--- config.mk ---
export PLATFORM = asap7
export DESIGN_NAME = osc_watchdog_flat
export DESIGN_NICKNAME = d
export VERILOG_FILES = /design/src/rtl/osc_watchdog_if.sv /design/src/rtl/osc_watchdog.sv /design/src/flat_wrapper.sv
export SDC_FILE = /design/constraint.sdc
export NUM_CORES = 1
export LEC_CHECK = 0
export BUFFER_PORTS_ARGS = -buffer_cell BUFx2_ASAP7_75t_R
export CAP_MARGIN = 10
export CORE_MARGIN = 0.75
export CORE_UTILIZATION = 60
export CORNER = BC
export CTS_CLUSTER_DIAMETER = 15
export DETAILED_ROUTE_END_ITERATION = 8
export GPL_ROUTABILITY_DRIVEN = 0
export PLACE_DENSITY = 0.83
export SYNTH_ARGS = -nofsm -noshare
export SYNTH_HDL_FRONTEND = slang
export SYNTH_SLANG_ARGS = --single-unit
export TNS_END_PERCENT = 10
--- constraint.sdc ---
# times in ps, capacitances in fF
create_clock -name clk -period 350 [get_ports clk]
set_clock_uncertainty 20 [all_clocks]
set_input_delay 52.5 -clock clk [delete_from_list [all_inputs] [get_ports clk]]
set_output_delay 52.5 -clock clk [all_outputs]
set_load 3 [all_outputs]
--- src/rtl/osc_watchdog_if.sv ---
// Signal bundle for osc_watchdog: monitor controls and the monitored line (master side)
// and the alarm/window status returned by the watchdog (slave side).
interface osc_watchdog_if #(
  parameter int unsigned MAX_EDGES = 4
) ();
  localparam int unsigned CW = $clog2(MAX_EDGES + 2);

  logic          en;
  logic          clear;
  logic          sig_in;
  logic          alarm;
  logic          window_done;
  logic [CW-1:0] last_cnt;
  logic [1:0]    state;

  modport master (
    output en, clear, sig_in,
    input  alarm, window_done, last_cnt, state
  );

  modport slave (
    input  en, clear, sig_in,
    output alarm, window_done, last_cnt, state
  );
endinterface

--- src/rtl/osc_watchdog.sv ---
// Oscillator runaway watchdog: counts sig_in edges per fixed window of clock cycles and
// raises a sticky alarm when a window sees more than MAX_EDGES edges.
module osc_watchdog #(
  parameter int unsigned WINDOW    = 16,
  parameter int unsigned MAX_EDGES = 4
) (
  input  logic          clk,
  input  logic          rst_n,
  osc_watchdog_if.slave io_bus
);
  localparam int unsigned CW = $clog2(MAX_EDGES + 2);
  localparam int unsigned WW = (WINDOW > 1) ? $clog2(WINDOW) : 1;

  localparam logic [CW-1:0] MaxEdges = CW'(MAX_EDGES);
  localparam logic [CW-1:0] SatCnt   = CW'(MAX_EDGES + 1);
  localparam logic [WW-1:0] WLast    = WW'(WINDOW - 1);
  localparam logic [WW-1:0] WOne     = WW'(1);

  typedef enum logic [1:0] {
    StIdle  = 2'd0,
    StCount = 2'd1,
    StAlarm = 2'd2
  } state_e;

  logic          r_s1, r_s2, r_prev;
  state_e        r_state;
  logic [WW-1:0] r_wcnt;
  logic [CW-1:0] r_edge_cnt;
  logic          r_alarm;
  logic          r_done;
  logic [CW-1:0] r_last;

  logic          w_edge;
  logic [CW-1:0] w_sum;

  // edge_cnt never exceeds MAX_EDGES while counting, so w_sum cannot overflow CW bits
  assign w_edge = r_s2 ^ r_prev;
  assign w_sum  = r_edge_cnt + CW'(w_edge);

  // Synchronizer keeps running in every state so no edge is seen twice
  always_ff @(posedge clk or negedge rst_n) begin
    if (!rst_n) begin
      r_s1   <= 1'b0;
      r_s2   <= 1'b0;
      r_prev <= 1'b0;
    end else begin
      r_s1   <= io_bus.sig_in;
      r_s2   <= r_s1;
      r_prev <= r_s2;
    end
  end

  always_ff @(posedge clk or negedge rst_n) begin
    if (!rst_n) begin
      r_state    <= StIdle;
      r_wcnt     <= '0;
      r_edge_cnt <= '0;
      r_alarm    <= 1'b0;
      r_done     <= 1'b0;
      r_last     <= '0;
    end else if (io_bus.clear) begin
      r_wcnt     <= '0;
      r_edge_cnt <= '0;
      r_alarm    <= 1'b0;
      r_done     <= 1'b0;
      r_state    <= io_bus.en ? StCount : StIdle;
    end else begin
      r_done <= 1'b0;
      unique case (r_state)
        StIdle: begin
          r_wcnt     <= '0;
          r_edge_cnt <= '0;
          if (io_bus.en) r_state <= StCount;
        end
        StCount: begin
          if (!io_bus.en) begin
            r_state    <= StIdle;
            r_wcnt     <= '0;
            r_edge_cnt <= '0;
          end else if (w_sum > MaxEdges) begin
            // Alarm beats a coinciding window end: no pulse, last_cnt untouched
            r_state    <= StAlarm;
            r_alarm    <= 1'b1;
            r_edge_cnt <= SatCnt;
          end else if (r_wcnt == WLast) begin
            r_done     <= 1'b1;
            r_last     <= w_sum;
            r_wcnt     <= '0;
            r_edge_cnt <= '0;
          end else begin
            r_wcnt     <= r_wcnt + WOne;
            r_edge_cnt <= w_sum;
          end
        end
        StAlarm: begin
          r_alarm <= 1'b1;
        end
        default: begin
          r_state <= StIdle;
        end
      endcase
    end
  end

  assign io_bus.alarm       = r_alarm;
  assign io_bus.window_done = r_done;
  assign io_bus.last_cnt    = r_last;
  assign io_bus.state       = r_state;
endmodule

--- src/flat_wrapper.sv ---
// flat-port wrapper written by rule: the top's interface ports become plain ports
module osc_watchdog_flat 
#(
  parameter int unsigned WINDOW    = 16,
  parameter int unsigned MAX_EDGES = 4
)
  (clk, rst_n, io_bus_en, io_bus_clear, io_bus_sig_in, io_bus_alarm, io_bus_window_done, io_bus_last_cnt, io_bus_state);
  osc_watchdog_if #(.MAX_EDGES(MAX_EDGES)) io_bus_i ();
  input  logic clk;
  input  logic rst_n;
  input wire logic [$bits(io_bus_i.en)-1:0] io_bus_en;
  input wire logic [$bits(io_bus_i.clear)-1:0] io_bus_clear;
  input wire logic [$bits(io_bus_i.sig_in)-1:0] io_bus_sig_in;
  output wire logic [$bits(io_bus_i.alarm)-1:0] io_bus_alarm;
  output wire logic [$bits(io_bus_i.window_done)-1:0] io_bus_window_done;
  output wire logic [$bits(io_bus_i.last_cnt)-1:0] io_bus_last_cnt;
  output wire logic [$bits(io_bus_i.state)-1:0] io_bus_state;
  assign io_bus_i.en = io_bus_en;
  assign io_bus_i.clear = io_bus_clear;
  assign io_bus_i.sig_in = io_bus_sig_in;
  assign io_bus_alarm = io_bus_i.alarm;
  assign io_bus_window_done = io_bus_i.window_done;
  assign io_bus_last_cnt = io_bus_i.last_cnt;
  assign io_bus_state = io_bus_i.state;
  osc_watchdog #(.WINDOW(WINDOW), .MAX_EDGES(MAX_EDGES)) u_core (.clk(clk), .rst_n(rst_n), .io_bus(io_bus_i));
endmodule
# ---- After elaboration in Yosys (flattened, before gate mapping)
# Cells that the tools add are included.
dict set report totals {
  register_bits 17
  input_bits 5
  out_inout_bits 7
  elab_cells 56
}
dict set report op_classes {
  add_sub_neg 2
  order_cmp 1
  eq_ne 9
  n_mux 25
  bitwise 3
  n_reduce_logical 7
}
# operator count
set op_table {}
lappend op_table {{2-to-1 mux 4 bit} 4}
lappend op_table {{2-to-1 mux 3 bit} 4}
lappend op_table {{2-to-1 mux 1 bit} 9}
lappend op_table {{2-to-1 mux 2 bit} 4}
lappend op_table {{case mux 4 bit (2 select lines)} 1}
lappend op_table {{inequality test 3 bit, second input constant} 2}
lappend op_table {{case mux 2 bit (3 select lines)} 1}
lappend op_table {{case mux 3 bit (2 select lines)} 1}
lappend op_table {{AND reduction 3 bit} 2}
lappend op_table {{nonzero test 3 bit} 2}
lappend op_table {{AND reduction 5 bit} 1}
lappend op_table {{adder 4 x 1 -> 4 bit, second input constant} 1}
lappend op_table {{equality test 4 bit, second input constant} 1}
lappend op_table {{inequality test 4 x 3 -> 1 bit, second input constant} 1}
lappend op_table {{inequality test 4 bit, second input constant} 1}
lappend op_table {{adder 3 x 1 -> 3 bit} 1}
lappend op_table {{> comparator 3 bit, second input constant} 1}
lappend op_table {{inequality test 3 x 2 -> 1 bit, second input constant} 1}
lappend op_table {{equality test 2 x 1 -> 1 bit, second input constant} 1}
lappend op_table {{equality test 2 bit, second input constant} 1}
lappend op_table {{zero test 2 bit} 1}
lappend op_table {{inequality test 2 bit, second input constant} 1}
lappend op_table {{NOT 1 bit} 2}
lappend op_table {{case mux 1 bit (2 select lines)} 1}
lappend op_table {{2 further kinds} 2}

# ---- Longest topological paths before layout
# Gate-level depths: netlist (run 1).
dict set report logic_depth {
  depth_word 7
  mapped_depth 6
  mapped_depth_nobuf 5
}

# ---- Worst setup path before layout (run 1)
# Ideal clock, no wire load.
dict set report synth_timing {
  path_kind {register to register}
  from {register u_core.r_s2}
  to {register u_core.r_wcnt[3]}
  setup_time_ps 14.6
  arrival_time_ps 167.9
  required_ps 315.4
  setup_slack_ps 147.4
  path_stages_with_launch 6
  n_path_buf 0
  synth_period_minus_slack_ps 202.6
  path_cell_list {DFFASRHQNx1 -> XNOR2x1 -> OR3x2 -> NAND2x1 -> AND5x1 -> AO21x2}
}
dict set report synth_between {
  elab_chain_len 5
}
# item line_no
set synth_lines {}
lappend synth_lines {{from (decl)} osc_watchdog.sv:25} ;# logic r_s1, r_s2, r_prev;
lappend synth_lines {{from (signal assigned)} osc_watchdog.sv:48} ;# r_s2 <= r_s1;
lappend synth_lines {{bitwise XOR 1 bit} osc_watchdog.sv:37} ;# assign w_edge = r_s2 ^ r_prev;
lappend synth_lines {{adder 3 x 1 -> 3 bit} osc_watchdog.sv:38} ;# assign w_sum = r_edge_cnt + CW'(w_edge);
lappend synth_lines {{> comparator 3 bit} osc_watchdog.sv:80} ;# end else if (w_sum > MaxEdges) begin
lappend synth_lines {{inequality test 4 bit (no line)} n/a}
lappend synth_lines {{AND reduction 2 bit (no line)} n/a}
lappend synth_lines {{to (signal assigned)} osc_watchdog.sv:91} ;# r_wcnt <= r_wcnt + WOne;
lappend synth_lines {{to (decl)} osc_watchdog.sv:27} ;# logic [WW-1:0] r_wcnt;
# No other way between the ends.
# A chain may end at the register's enable or synchronous reset.

# ---- Worst setup path in the final report (run 1)
# Ends and elaborated chain as after synthesis.

==> results of run 1 <==
through the flow:
| step | util (%) | std cells | hold WS, ps | area, um^2 |
|---|---|---|---|---|
| floorplan | - | 105 | 10.8 | 13.4 |
| global placement | 76.3 | 146 | 11.2 | 15.0 |
| detailed placement | 76.3 | 146 | 13.0 | 15.0 |
| CTS | 78.2 | 151 | 4.35 | 15.3 |
| global route | 78.2 | 151 | 3.71 | 15.3 |
| finish | 78.2 | 151 | 3.63 | 15.3 |
registers in the layout, indices dropped and copies added, names as in the netlist:
signal	count
u_core.r_prev	1
u_core.io_bus.window_done	1
u_core.r_wcnt	4
u_core.io_bus.last_cnt	3
u_core.r_s2	1
u_core.io_bus.state	2
u_core.r_s1	1
u_core.io_bus.alarm	1
u_core.r_edge_cnt	3
layer usage:
layer / global-route usage [%] / vias to the layer above / wire length [um]
M1: - / 339 / -
M2: 16.8 / 472 / 74
M3: 13.4 / 54 / 92
M4: 1.67 / 8 / 17
M5: 3.47 / 0 / 5
M6: 0 / 0 / 0
M7: 0 / - / 0
power groups by stage:
| stage | clock [W] | sequential (W) | combinational [W] |
|---|---|---|---|
| final | 0.0000373 | 0.0000476 | 0.0000131 |
| after global placement | 0 | 0.0000490 | 0.0000125 |
| after CTS | 0.0000375 | 0.0000476 | 0.0000129 |
| after detailed placement | 0 | 0.0000490 | 0.0000126 |
| after floorplan | 0 | 0.0000489 | 0.00000948 |
| after global routing | 0.0000393 | 0.0000477 | 0.0000139 |
synth_stat cells:
cell type,number,area (um^2)
DFFASRHQNx1,17,6.44
INVx1,17,0.744
AO21x1,11,0.962
AND2x2,6,0.525
AND4x1,4,0.408
NAND2x1,3,0.262
NOR2x1,3,0.262
AND3x1,2,0.175
AO21x2,2,0.204
AO221x1,2,0.292
AOI21x1,2,0.233
BUFx2,2,0.146
OA211x2,2,0.233
OR3x1,2,0.175
AND5x1,1,0.117
AO32x1,1,0.117
AOI22x1,1,0.146
INVx2,1,0.0583
OA21x2,1,0.102
OAI21x1,1,0.117
OR2x2,1,0.0875
OR3x2,1,0.102
OR4x1,1,0.102
OR5x1,1,0.117
TIEHIx1,1,0.0437
XNOR2x1,1,0.175
XNOR2x2,1,0.160
XOR2x2,1,0.160
what timing repair did:
action	in CTS	in global routing
setup buffers	0	0
hold endpoints to repair	1	0
hold buffers	1	0
setup endpoints to repair	0	0
worst paths after layout:
| check | end | cells past startpoint |
|---|---|---|
| worst max-delay path | u_core.r_wcnt[3] | 5 |
| worst min-delay path | u_core.io_bus.alarm | 1 |
| worst max register to register | u_core.r_wcnt[3] | 5 |
| worst min register to register | u_core.r_s2 | 1 |
| max in group asynchronous | u_core.r_wcnt[2] | 1 |
| min in group clk | u_core.r_s1 | 2 |
cell type report:
cell class              count  area, um^2  share of cell area, %
inverters                  18       0.802                   5.23
tie cells                  17       0.744                   4.85
clock buffers               4       0.292                   1.90
flip-flops and latches     17        6.44                   42.1
multi-input cells          51        5.23                   34.2
well taps                  32       0.933                   6.09
repair buffers             12       0.875                   5.71
logic make-up (layout without fill, tap and decap cells):
group | Yosys count | in the layout | share of synthesized area [%]
xor gates and xnor gates | 3 | 3 | 3.91
and+or+nand+nor | 25 | 25 | 18.4
buffers and inverters | 20 | 34 | 7.48
AOI/OAI and AO/OA | 23 | 23 | 19.0
other | 1 | 17 | 0.345
DFF | 17 | 17 | 50.9
==> run metrics, run 1 <==
outcome=complete, no violations; final antenna-violating net count=0; Sink Count=17; Worst Hold Class=primary input to asynchronous set/reset pin; Combinational Power Share=about an eighth; total track usage=7.15%; vias in the first global route=771; CP max FO=7; Layout area overhead=20.9%; Initial Util=64.7%; FP Rows=16; family with the most delay on the worst path=simple AND/OR/NAND/NOR gates; Worst Setup Slack, final=around 140 ps; Die X=roughly 6.1 um; Detailed Route WL=between 150 and 200 um; setup TNS=0 ps; vias=873; syn_area_per_cell=around 0.14 um^2; post-CTS sizing=0; largest net degree at the start of global routing=18; share of cells above drive strength 1=around 27%; PwrDens=between 6000 and 7000 nW/um^2; die footprint=between 30 and 40 um^2; Crit. Startpoint=u_core.r_s2; Final nets=125; Port-buffer cells=11; CP arrival=around 210 ps; most frequent cells in the layout=INVx1, DFFASRHQNx1, TIEHIx1; max-cap viol count=0; Fill cells=between 90 and 100; register share of total power=48.6%; crit share post-route=roughly three fifths; core area=roughly 20 um^2; CTS max path bufs=2; CP bufs+invs=0; Clock power frac=38.1%; Worst Path Required=~350 ps; number of synthesized register bits=17; Max VDD drop=approximately 1.9 mV; post-synth cell types=28; vias per cell=a little under 6; slowest CP cell=DFFASRHQNx1; Reg-to-Reg Start=u_core.r_s2; # DRC=0; post-synthesis sequential area ratio=around half; Root Driver=BUFx2; first-pass GRT wire length=between 300 and 400 um; P_int=between 0.00006 and 0.00007 W; switching share of power=approximately 32%; worst path cell trace=XNOR2x1 -> OR3x2 -> NAND2x1 -> AND5x1 -> AO21x2; Warnings, synthesis=1; Critical Path End Type=register; First-pass DRT Iterations=3; DR iter-0 viols=25; P_leak=just over 7 nW; Slowest Stage Delay on Critical Path=approximately 50 ps; R2R Setup Slk=136 ps; fin. max-slew vios=0; Overflow after GRT=0; CP startpoint kind=register; CTS tree=done; DPL Wire Length=141 um; Setup Viol. Count Final=0; Clock Latency Late Sink=approximately 32 ps; number of hold violations in the final report=0; Sw Pwr=0.0000315 W; # IOs=12; # diodes=0; Achievable Freq=around 4.7 GHz; detailed-route wire length per cell=about 1.3 um; cts bufs inserted=3; H-tree Lvls=1; Slew @ Worst Pin=roughly 55 ps; Syn Std Cell Area=between 10 and 15 um^2; CTS clk-pin slew, worst paths=between 20 and 25 ps; path type of the worst setup path=register to register; Overall Power=~0.000098 W; Rel. slew slack=just over 80%; unrepaired setup endpoints after global routing=no; DIE HEIGHT=between 6 and 7 um; Cells after Synth=89; shortest period the worst path allows=between 200 and 250 ps; pre-CTS WS=between 100 and 150 ps
No activity file was read; power rests on OpenSTA's default activity.
==> inputs of run 2 (changes only) <==
--- a/config.mk
+++ b/config.mk
@@ -8,12 +8,12 @@
 export BUFFER_PORTS_ARGS = -buffer_cell BUFx2_ASAP7_75t_R
 export CAP_MARGIN = 10
 export CORE_MARGIN = 0.75
-export CORE_UTILIZATION = 60
+export CORE_UTILIZATION = 56
 export CORNER = BC
 export CTS_CLUSTER_DIAMETER = 15
 export DETAILED_ROUTE_END_ITERATION = 8
 export GPL_ROUTABILITY_DRIVEN = 0
-export PLACE_DENSITY = 0.83
+export PLACE_DENSITY = 0.79
 export SYNTH_ARGS = -nofsm -noshare
 export SYNTH_HDL_FRONTEND = slang
 export SYNTH_SLANG_ARGS = --single-unit
==> constraint.sdc (replaced) <==
# times in ps, capacitances in fF
create_clock -name clk -period 200 [get_ports clk]
set_clock_uncertainty 20 [all_clocks]
set_input_delay 30 -clock clk [delete_from_list [all_inputs] [get_ports clk]]
set_output_delay 30 -clock clk [all_outputs]
set_load 3 [all_outputs]
==> run 2 against run 1 <==
Core utilization is 0.99 points lower. Via count is 5.6% higher. Worst hold slack worse by 2.2 ps. Register-to-register slack worse by 140 ps. Die area is 5.4% higher. Sequential share of layout area is 3.4 points lower. Setup slack worse by 140 ps. Non-clock buffer count is 14 higher. Power is 85% higher. Combinational power is 120% higher. Flip-flop and latch count stayed put. Critical endpoint is now u_core.r_edge_cnt[2].
==> run metrics, run 2 (synthesis gave the netlist of run 1 again) <==
placed cell area=15.8 um^2 (+5.5%); vias=922 (+5.6%); M2 wire length=73 um (-1.4%); largest net degree at the start of global routing=18 (unchanged); Slew @ Worst Pin=54.7 ps (-0.715 ps); final std cell area, no fill=16.7 um^2 (+8.7%); path type of the worst setup path=register to register; core area=21.6 um^2 (+10%); most frequent cells in the layout=BUFx2, INVx1, DFFASRHQNx1, TIEHIx1, AO21x1; Worst Hold Class=primary input to asynchronous set/reset pin; max-cap viol count=0 (unchanged); CP max FO=7 (unchanged); # IOs=12 (unchanged); most common cell after layout, fill and taps aside=BUFx2; P_int=0.000118 W (+77%); Critical Path End Type=register; CTS tree=done; Largest Register=u_core.r_wcnt; Sw Pwr=0.0000642 W (+100%); M2 Use GR=17.0% (+0.14 points); Reg-to-Reg Start=u_core.r_s2; FP Rows=17 (+1); number of hold violations in the final report=0 (unchanged); setup TNS=0 ps (unchanged); Layout area overhead=31.4%; R2R Setup Slk=0.7 ps (-135 ps); Clock Latency Late Sink=34 ps (+2 ps); Final nets=139 (+11%); DR iter-0 viols=11 (-56%); cts bufs inserted=3 (unchanged); P_leak=8.45 nW (+19%); vias per cell=5.52 (-4.5%); vias in the first global route=890 (+15%); share of cells above drive strength 1=35.3% (+8.4 points); Max VDD drop=4.26 mV (+130%); PwrDens=10,900 nW/um^2 (+71%); Sink Count=17 (unchanged); Overall Power=0.000182 W (+85%); Rel. slew slack=82.9% (+0.22 points); unrepaired setup endpoints after global routing=yes; switching share of power=35.3% (+3.2 points); total track usage=8.29% (+1.1 points); H-tree Lvls=1 (unchanged); DIE HEIGHT=6.26 um (+2.6%); first-pass GRT wire length=381 um (+19%); Port-buffer cells=11 (unchanged); Initial Util=58.8% (-5.9 points); M3 Wirelength=121 um (+32%); die footprint=39.1 um^2 (+5.4%); Fill cells=101 (+11%); Combinational Power Share=16.2% (+2.9 points); global route hottest layer=M3; crit share post-route=99.6% (+39 points); Setup Viol. Count Final=0 (unchanged); outcome=complete, no violations; detailed-route wire length per cell=1.33 um (+5.6%); shortest period the worst path allows=199 ps (-14.7 ps); DPL Wire Length=164 um (+16%); fin. max-slew vios=0 (unchanged); CP startpoint kind=register; M4 Use GR=2.22% (+0.55 points); register share of total power=45.3% (-3.3 points); final antenna-violating net count=0 (unchanged); CTS max path bufs=2 (unchanged); Detailed Route WL=222 um (+17%); max reg flops=4 (unchanged); Clock power frac=38.5% (+0.4 points); GR Util M3=18.0% (+4.6 points); # DRC=0 (unchanged); CP arrival=203 ps (-11 ps); Achievable Freq=5.02 GHz (+7.4%); Overflow after GRT=0 (unchanged); M4 routed WL=20 um (+18%); # diodes=0 (unchanged); Die X=6.26 um (+2.6%); worst r2r path cells=5 (unchanged); CTS clk-pin slew, worst paths=25 ps (+4 ps); Root Driver=BUFx2; First-pass DRT Iterations=2 (-1); Crit Reg-Reg Endpoint=u_core.r_edge_cnt[2]; Worst Path Required=204 ps (-146 ps)
==> run 2: timing repair <==
item | in CTS | in global routing
resized for setup | 0 | 1
setup buffers | 0 | 0
endpoints found under the setup margin | 0 | 3
hold buffers | 6 | 1
endpoints found under the hold margin | 21 | 1
==> run 2: critical path: stages, from the launching register on <==
cell and delay [ps]:
DFFASRHQNx1 50, XNOR2x1 20, OR3x2 34, XOR2x2 29
AO221x1 17, OA211x2 19
==> run 2: metrics by stage <==
| step | hold WS, ps | util, % | cells | setup WS, ps |
|---|---|---|---|---|
| floorplan | -6.90 | - | 105 | -1.86 |
| global placement | 11.1 | 73.2 | 156 | 3.45 |
| detailed placement | 11.1 | 73.2 | 156 | 1.97 |
| CTS | 0.166 | 76.6 | 166 | 0.198 |
| global route | 2.60 | 77.2 | 167 | -3.34 |
| finish | 1.44 | 77.2 | 167 | 0.733 |
==> run 2: layer usage <==
layer	vias to the layer above	part of all wire [%]
M4	6	9.0
M5	0	2.7
M2	493	33
M3	56	55
M1	367	-
M7	-	0
M6	0	0
==> run 2: cell type report <==
| class | count | area [um^2] | share of cell area (%) |
|---|---|---|---|
| clock buffer | 3 | 0.219 | 1.31 |
| clock inverter | 1 | 0.0875 | 0.525 |
| inverter | 18 | 0.802 | 4.82 |
| multi-input combinational | 51 | 5.35 | 32.1 |
| sequential | 17 | 6.44 | 38.7 |
| tap | 34 | 0.991 | 5.95 |
| tie | 17 | 0.744 | 4.47 |
| timing repair buffer | 26 | 2.01 | 12.1 |
==> run 2: worst max path at each step <==
stage / start / to / slack (ps) / cells after the start
floorplan: u_core.r_s2 / u_core.r_edge_cnt[2] / -2 / 5
global placement: u_core.r_s2 / u_core.r_edge_cnt[2] / 3 / 5
detailed placement: u_core.r_s2 / u_core.r_edge_cnt[2] / 2 / 5
CTS: u_core.r_s2 / u_core.r_edge_cnt[2] / 0.2 / 5
global route: u_core.r_s2 / u_core.r_edge_cnt[2] / -3 / 5
finish: u_core.r_s2 / u_core.r_edge_cnt[2] / 0.7 / 5
==> run 2: power groups by stage <==
stage,Sequential (W),Clock (W),Combinational (W)
after CTS,0.0000824,0.0000697,0.0000284
after detailed placement,0.0000850,0,0.0000258
after global routing,0.0000826,0.0000742,0.0000310
after global placement,0.0000850,0,0.0000256
final,0.0000824,0.0000700,0.0000294
after floorplan,0.0000856,0,0.0000166
==> inputs of run 3 (changes only) <==
--- a/config.mk
+++ b/config.mk
@@ -5,10 +5,11 @@
 export SDC_FILE = /design/constraint.sdc
 export NUM_CORES = 1
 export LEC_CHECK = 0
+export ABC_AREA = 1
 export BUFFER_PORTS_ARGS = -buffer_cell BUFx2_ASAP7_75t_R
 export CAP_MARGIN = 10
 export CORE_MARGIN = 0.75
-export CORE_UTILIZATION = 56
+export CORE_UTILIZATION = 57
 export CORNER = BC
 export CTS_CLUSTER_DIAMETER = 15
 export DETAILED_ROUTE_END_ITERATION = 8
==> run 3 against run 2 <==
The run now ends with setup timing unresolved. Flip-flop and latch count is the same. Count of clock-buffer cells in the layout grew 1. Largest cell class is now multi-input combinational cells. Sequential power up 11%. Power up 21%. Cell count increased by 20%. Combinational power increased by 110%. Synthesized cell count increased by 21%. Highest routed layer unchanged. First-iteration DRC count shrank 18%. Critical path type unchanged. Setup slack got worse by 19 ps. Maximum frequency fell by 8.7%. Core utilization increased by 4.1 points. Clock power shrank 6.3%.
==> run metrics, run 3 <==
outcome=complete, but fails checks; failing checks=setup timing; # diodes=0 (unchanged); die footprint=43.3 um^2 (+11%); Initial Util=60.2% (+1.5 points); final std cell area, no fill=19.9 um^2 (+19%); Reg-to-Reg Start=u_core.r_prev; CTS tree=done; unrepaired setup endpoints after global routing=yes; max-cap viol count=0 (unchanged); # IOs=12 (unchanged); vias per cell=5.46 (-1.1%); register share of total power=41.5% (-3.8 points); Clock power frac=29.9% (-8.6 points); number of synthesized register bits=17 (unchanged); Syn Std Cell Area=14.7 um^2 (+16%); setup TNS=-172 ps (-172 ps); largest area contributor in the netlist=DFFASRHQNx1; Max VDD drop=5.66 mV (+33%); final antenna-violating net count=0 (unchanged); Die X=6.58 um (+5.1%); Critical Path End Type=register; placed cell area=18.6 um^2 (+18%); slowest CP cell=DFFASRHQNx1; top cells by area, synth=DFFASRHQNx1, NAND2x1, INVx1; Crit. Startpoint=u_core.r_prev; switching share of power=34.8% (-0.56 points); shortest period the worst path allows=218 ps (+19.0 ps); detailed-route wire length per cell=1.28 um (-4.1%); P_int=0.000143 W (+22%); largest net degree at the start of global routing=18 (unchanged); global route hottest layer=M2; total track usage=8.01% (-0.28 points); most frequent cells in the layout=INVx1, BUFx2, BUFx3; Combinational Power Share=28.7% (+12 points); Detailed Route WL=255 um (+15%); Layout area overhead=35.1%; Primary FF master, synth=DFFASRHQNx1; M4 routed WL=25 um (+25%); CP arrival=219 ps (+16 ps); M2 wire length=90 um (+23%); GR Util M3=16.6% (-1.4 points); fin. max-slew vios=0 (unchanged); post-synth cell types=23 (-18%); Clock Latency Late Sink=32 ps (-2 ps); WHS=3.51 ps (+2.07 ps); crit share post-route=109% (+9.5 points); vias in the first global route=1,013 (+14%); Warnings, synthesis=1 (unchanged); fin cells=200 (+20%); CP startpoint kind=register; ys async rst share=100% (unchanged); post-synthesis sequential area ratio=43.8% (-7.0 points); Cells after Synth=108 (+21%); Worst Hold Class=primary input to register; syn_area_per_cell=0.136 um^2 (-4.4%); share of cells above drive strength 1=34.1% (-1.2 points); Largest Register=u_core.r_wcnt; Sw Pwr=0.0000764 W (+19%); CP max FO=5 (-2); first-pass GRT wire length=429 um (+13%); DPL Wire Length=193 um (+18%); worst path cell trace=XOR2x1 -> BUFx3 -> XOR2x1 -> OAI21x1 -> AOI21x1 -> BUFx6f -> NAND3x1 -> OAI21x1; hold path start=io_bus_clear; P_leak=11.1 nW (+31%); max reg flops=4 (unchanged); Final Core Density=81.4% (+4.1 points); M2 Use GR=17.6% (+0.59 points); # DRC=0 (unchanged); Root Driver=BUFx2; dpl cells=186 (+19%); Worst Setup Slack, final=-18.2 ps (-19.0 ps); First-pass DRT Iterations=4 (+2); Rel. slew slack=83.3% (+0.42 points); Slew @ Worst Pin=53.4 ps (-1.33 ps); Post-synth top cells=INVx1, DFFASRHQNx1, NAND2x1; cts bufs inserted=3 (unchanged); Setup Viol. Count Final=13 (+13); H-tree Lvls=1 (unchanged); Final nets=170 (+22%); CTS clk-pin slew, worst paths=21 ps (-4 ps); Port-buffer cells=11 (unchanged); number of hold violations in the final report=0 (unchanged); FP Rows=18 (+1); Worst Path Required=201 ps (-3 ps); M4 Use GR=2.50% (+0.27 points); path type of the worst setup path=register to register; Slowest Stage Delay on Critical Path=50 ps (about the same); DIE HEIGHT=6.58 um (+5.1%); Overflow after GRT=0 (unchanged); most instantiated library cell after synthesis=INVx1; CTS max path bufs=2 (unchanged); vias=1,092 (+18%); Synth top area share=43.8% (-7.0 points); Sink Count=17 (unchanged); DR iter-0 viols=9 (-2); core area=24.4 um^2 (+13%); Achievable Freq=4.58 GHz (-8.7%); most common cell after layout, fill and taps aside=INVx1; M3 Wirelength=133 um (+9.9%); Fill cells=132 (+31%); PwrDens=11,100 nW/um^2 (+1.3%)
==> run 3: cell type report <==
class | count | area, um^2 | share of cell area (%)
multi-input combinational | 65 | 7.20 | 36.3
timing repair buffer | 36 | 2.97 | 15.0
clock buffer | 4 | 0.292 | 1.47
tie | 17 | 0.744 | 3.74
inverter | 25 | 1.15 | 5.80
sequential | 17 | 6.44 | 32.5
tap | 36 | 1.05 | 5.29
==> run 3: worst paths after layout <==
check / end / slack [ps] / cells after the start
min: u_core.r_edge_cnt[0] / 4 / 3
min in group asynchronous: u_core.r_wcnt[1] / 4 / 3
max reg2reg: u_core.io_bus.last_cnt[1] / -18 / 8
max in group asynchronous: u_core.r_prev / 144 / 3
min reg2reg: u_core.r_s2 / 12 / 1
max: u_core.io_bus.last_cnt[1] / -18 / 8
==> run 3: through the flow <==
stage                     setup slack, ps  total power [W]
after floorplan                     -6.11         0.000129
after CTS                           -11.9         0.000216
final                               -18.2         0.000220
after detailed placement            -13.6         0.000147
after global routing                -25.2         0.000227
after global placement              -10.0         0.000146
==> run 3: layer usage <==
metal	part of all wire, %	up-vias
M7	0	-
M6	0	0
M5	2.4	0
M4	9.8	9
M3	52	67
M2	35	592
M1	-	424
==> run 3: power groups by stage <==
stage	registers [W]	logic [W]	clock network, W
final	0.0000911	0.0000630	0.0000656
after floorplan	0.0000951	0.0000335	0
after detailed placement	0.0000941	0.0000533	0
after CTS	0.0000910	0.0000588	0.0000661
after global placement	0.0000939	0.0000525	0
after global routing	0.0000913	0.0000658	0.0000701
==> run 3: critical path: cells and delay by family (launching register included) <==
family          cells  cell delay (ps)
flops               1               50
compound gates      3               49
xor+xnor            2               42
buf+inv             2               35
simple gates        1                8
==> run 3: logic make-up after synthesis <==
| logic type | Yosys count | share of synthesized area (%) |
|---|---|---|
| buf+inv | 25 | 7.74 |
| other cells | 1 | 0.298 |
| flops | 17 | 43.8 |
| simple gates | 39 | 26.4 |
| xor+xnor | 5 | 5.65 |
| compound gates | 21 | 16.1 |
==> run 3: what timing repair did <==
action,CTS,global route
resized for setup,0,2
hold buffers,5,0
hold endpoints to repair,18,0
setup endpoints to repair,12,13
pin swaps,13,14
setup buffers,3,2
gates cloned,0,0
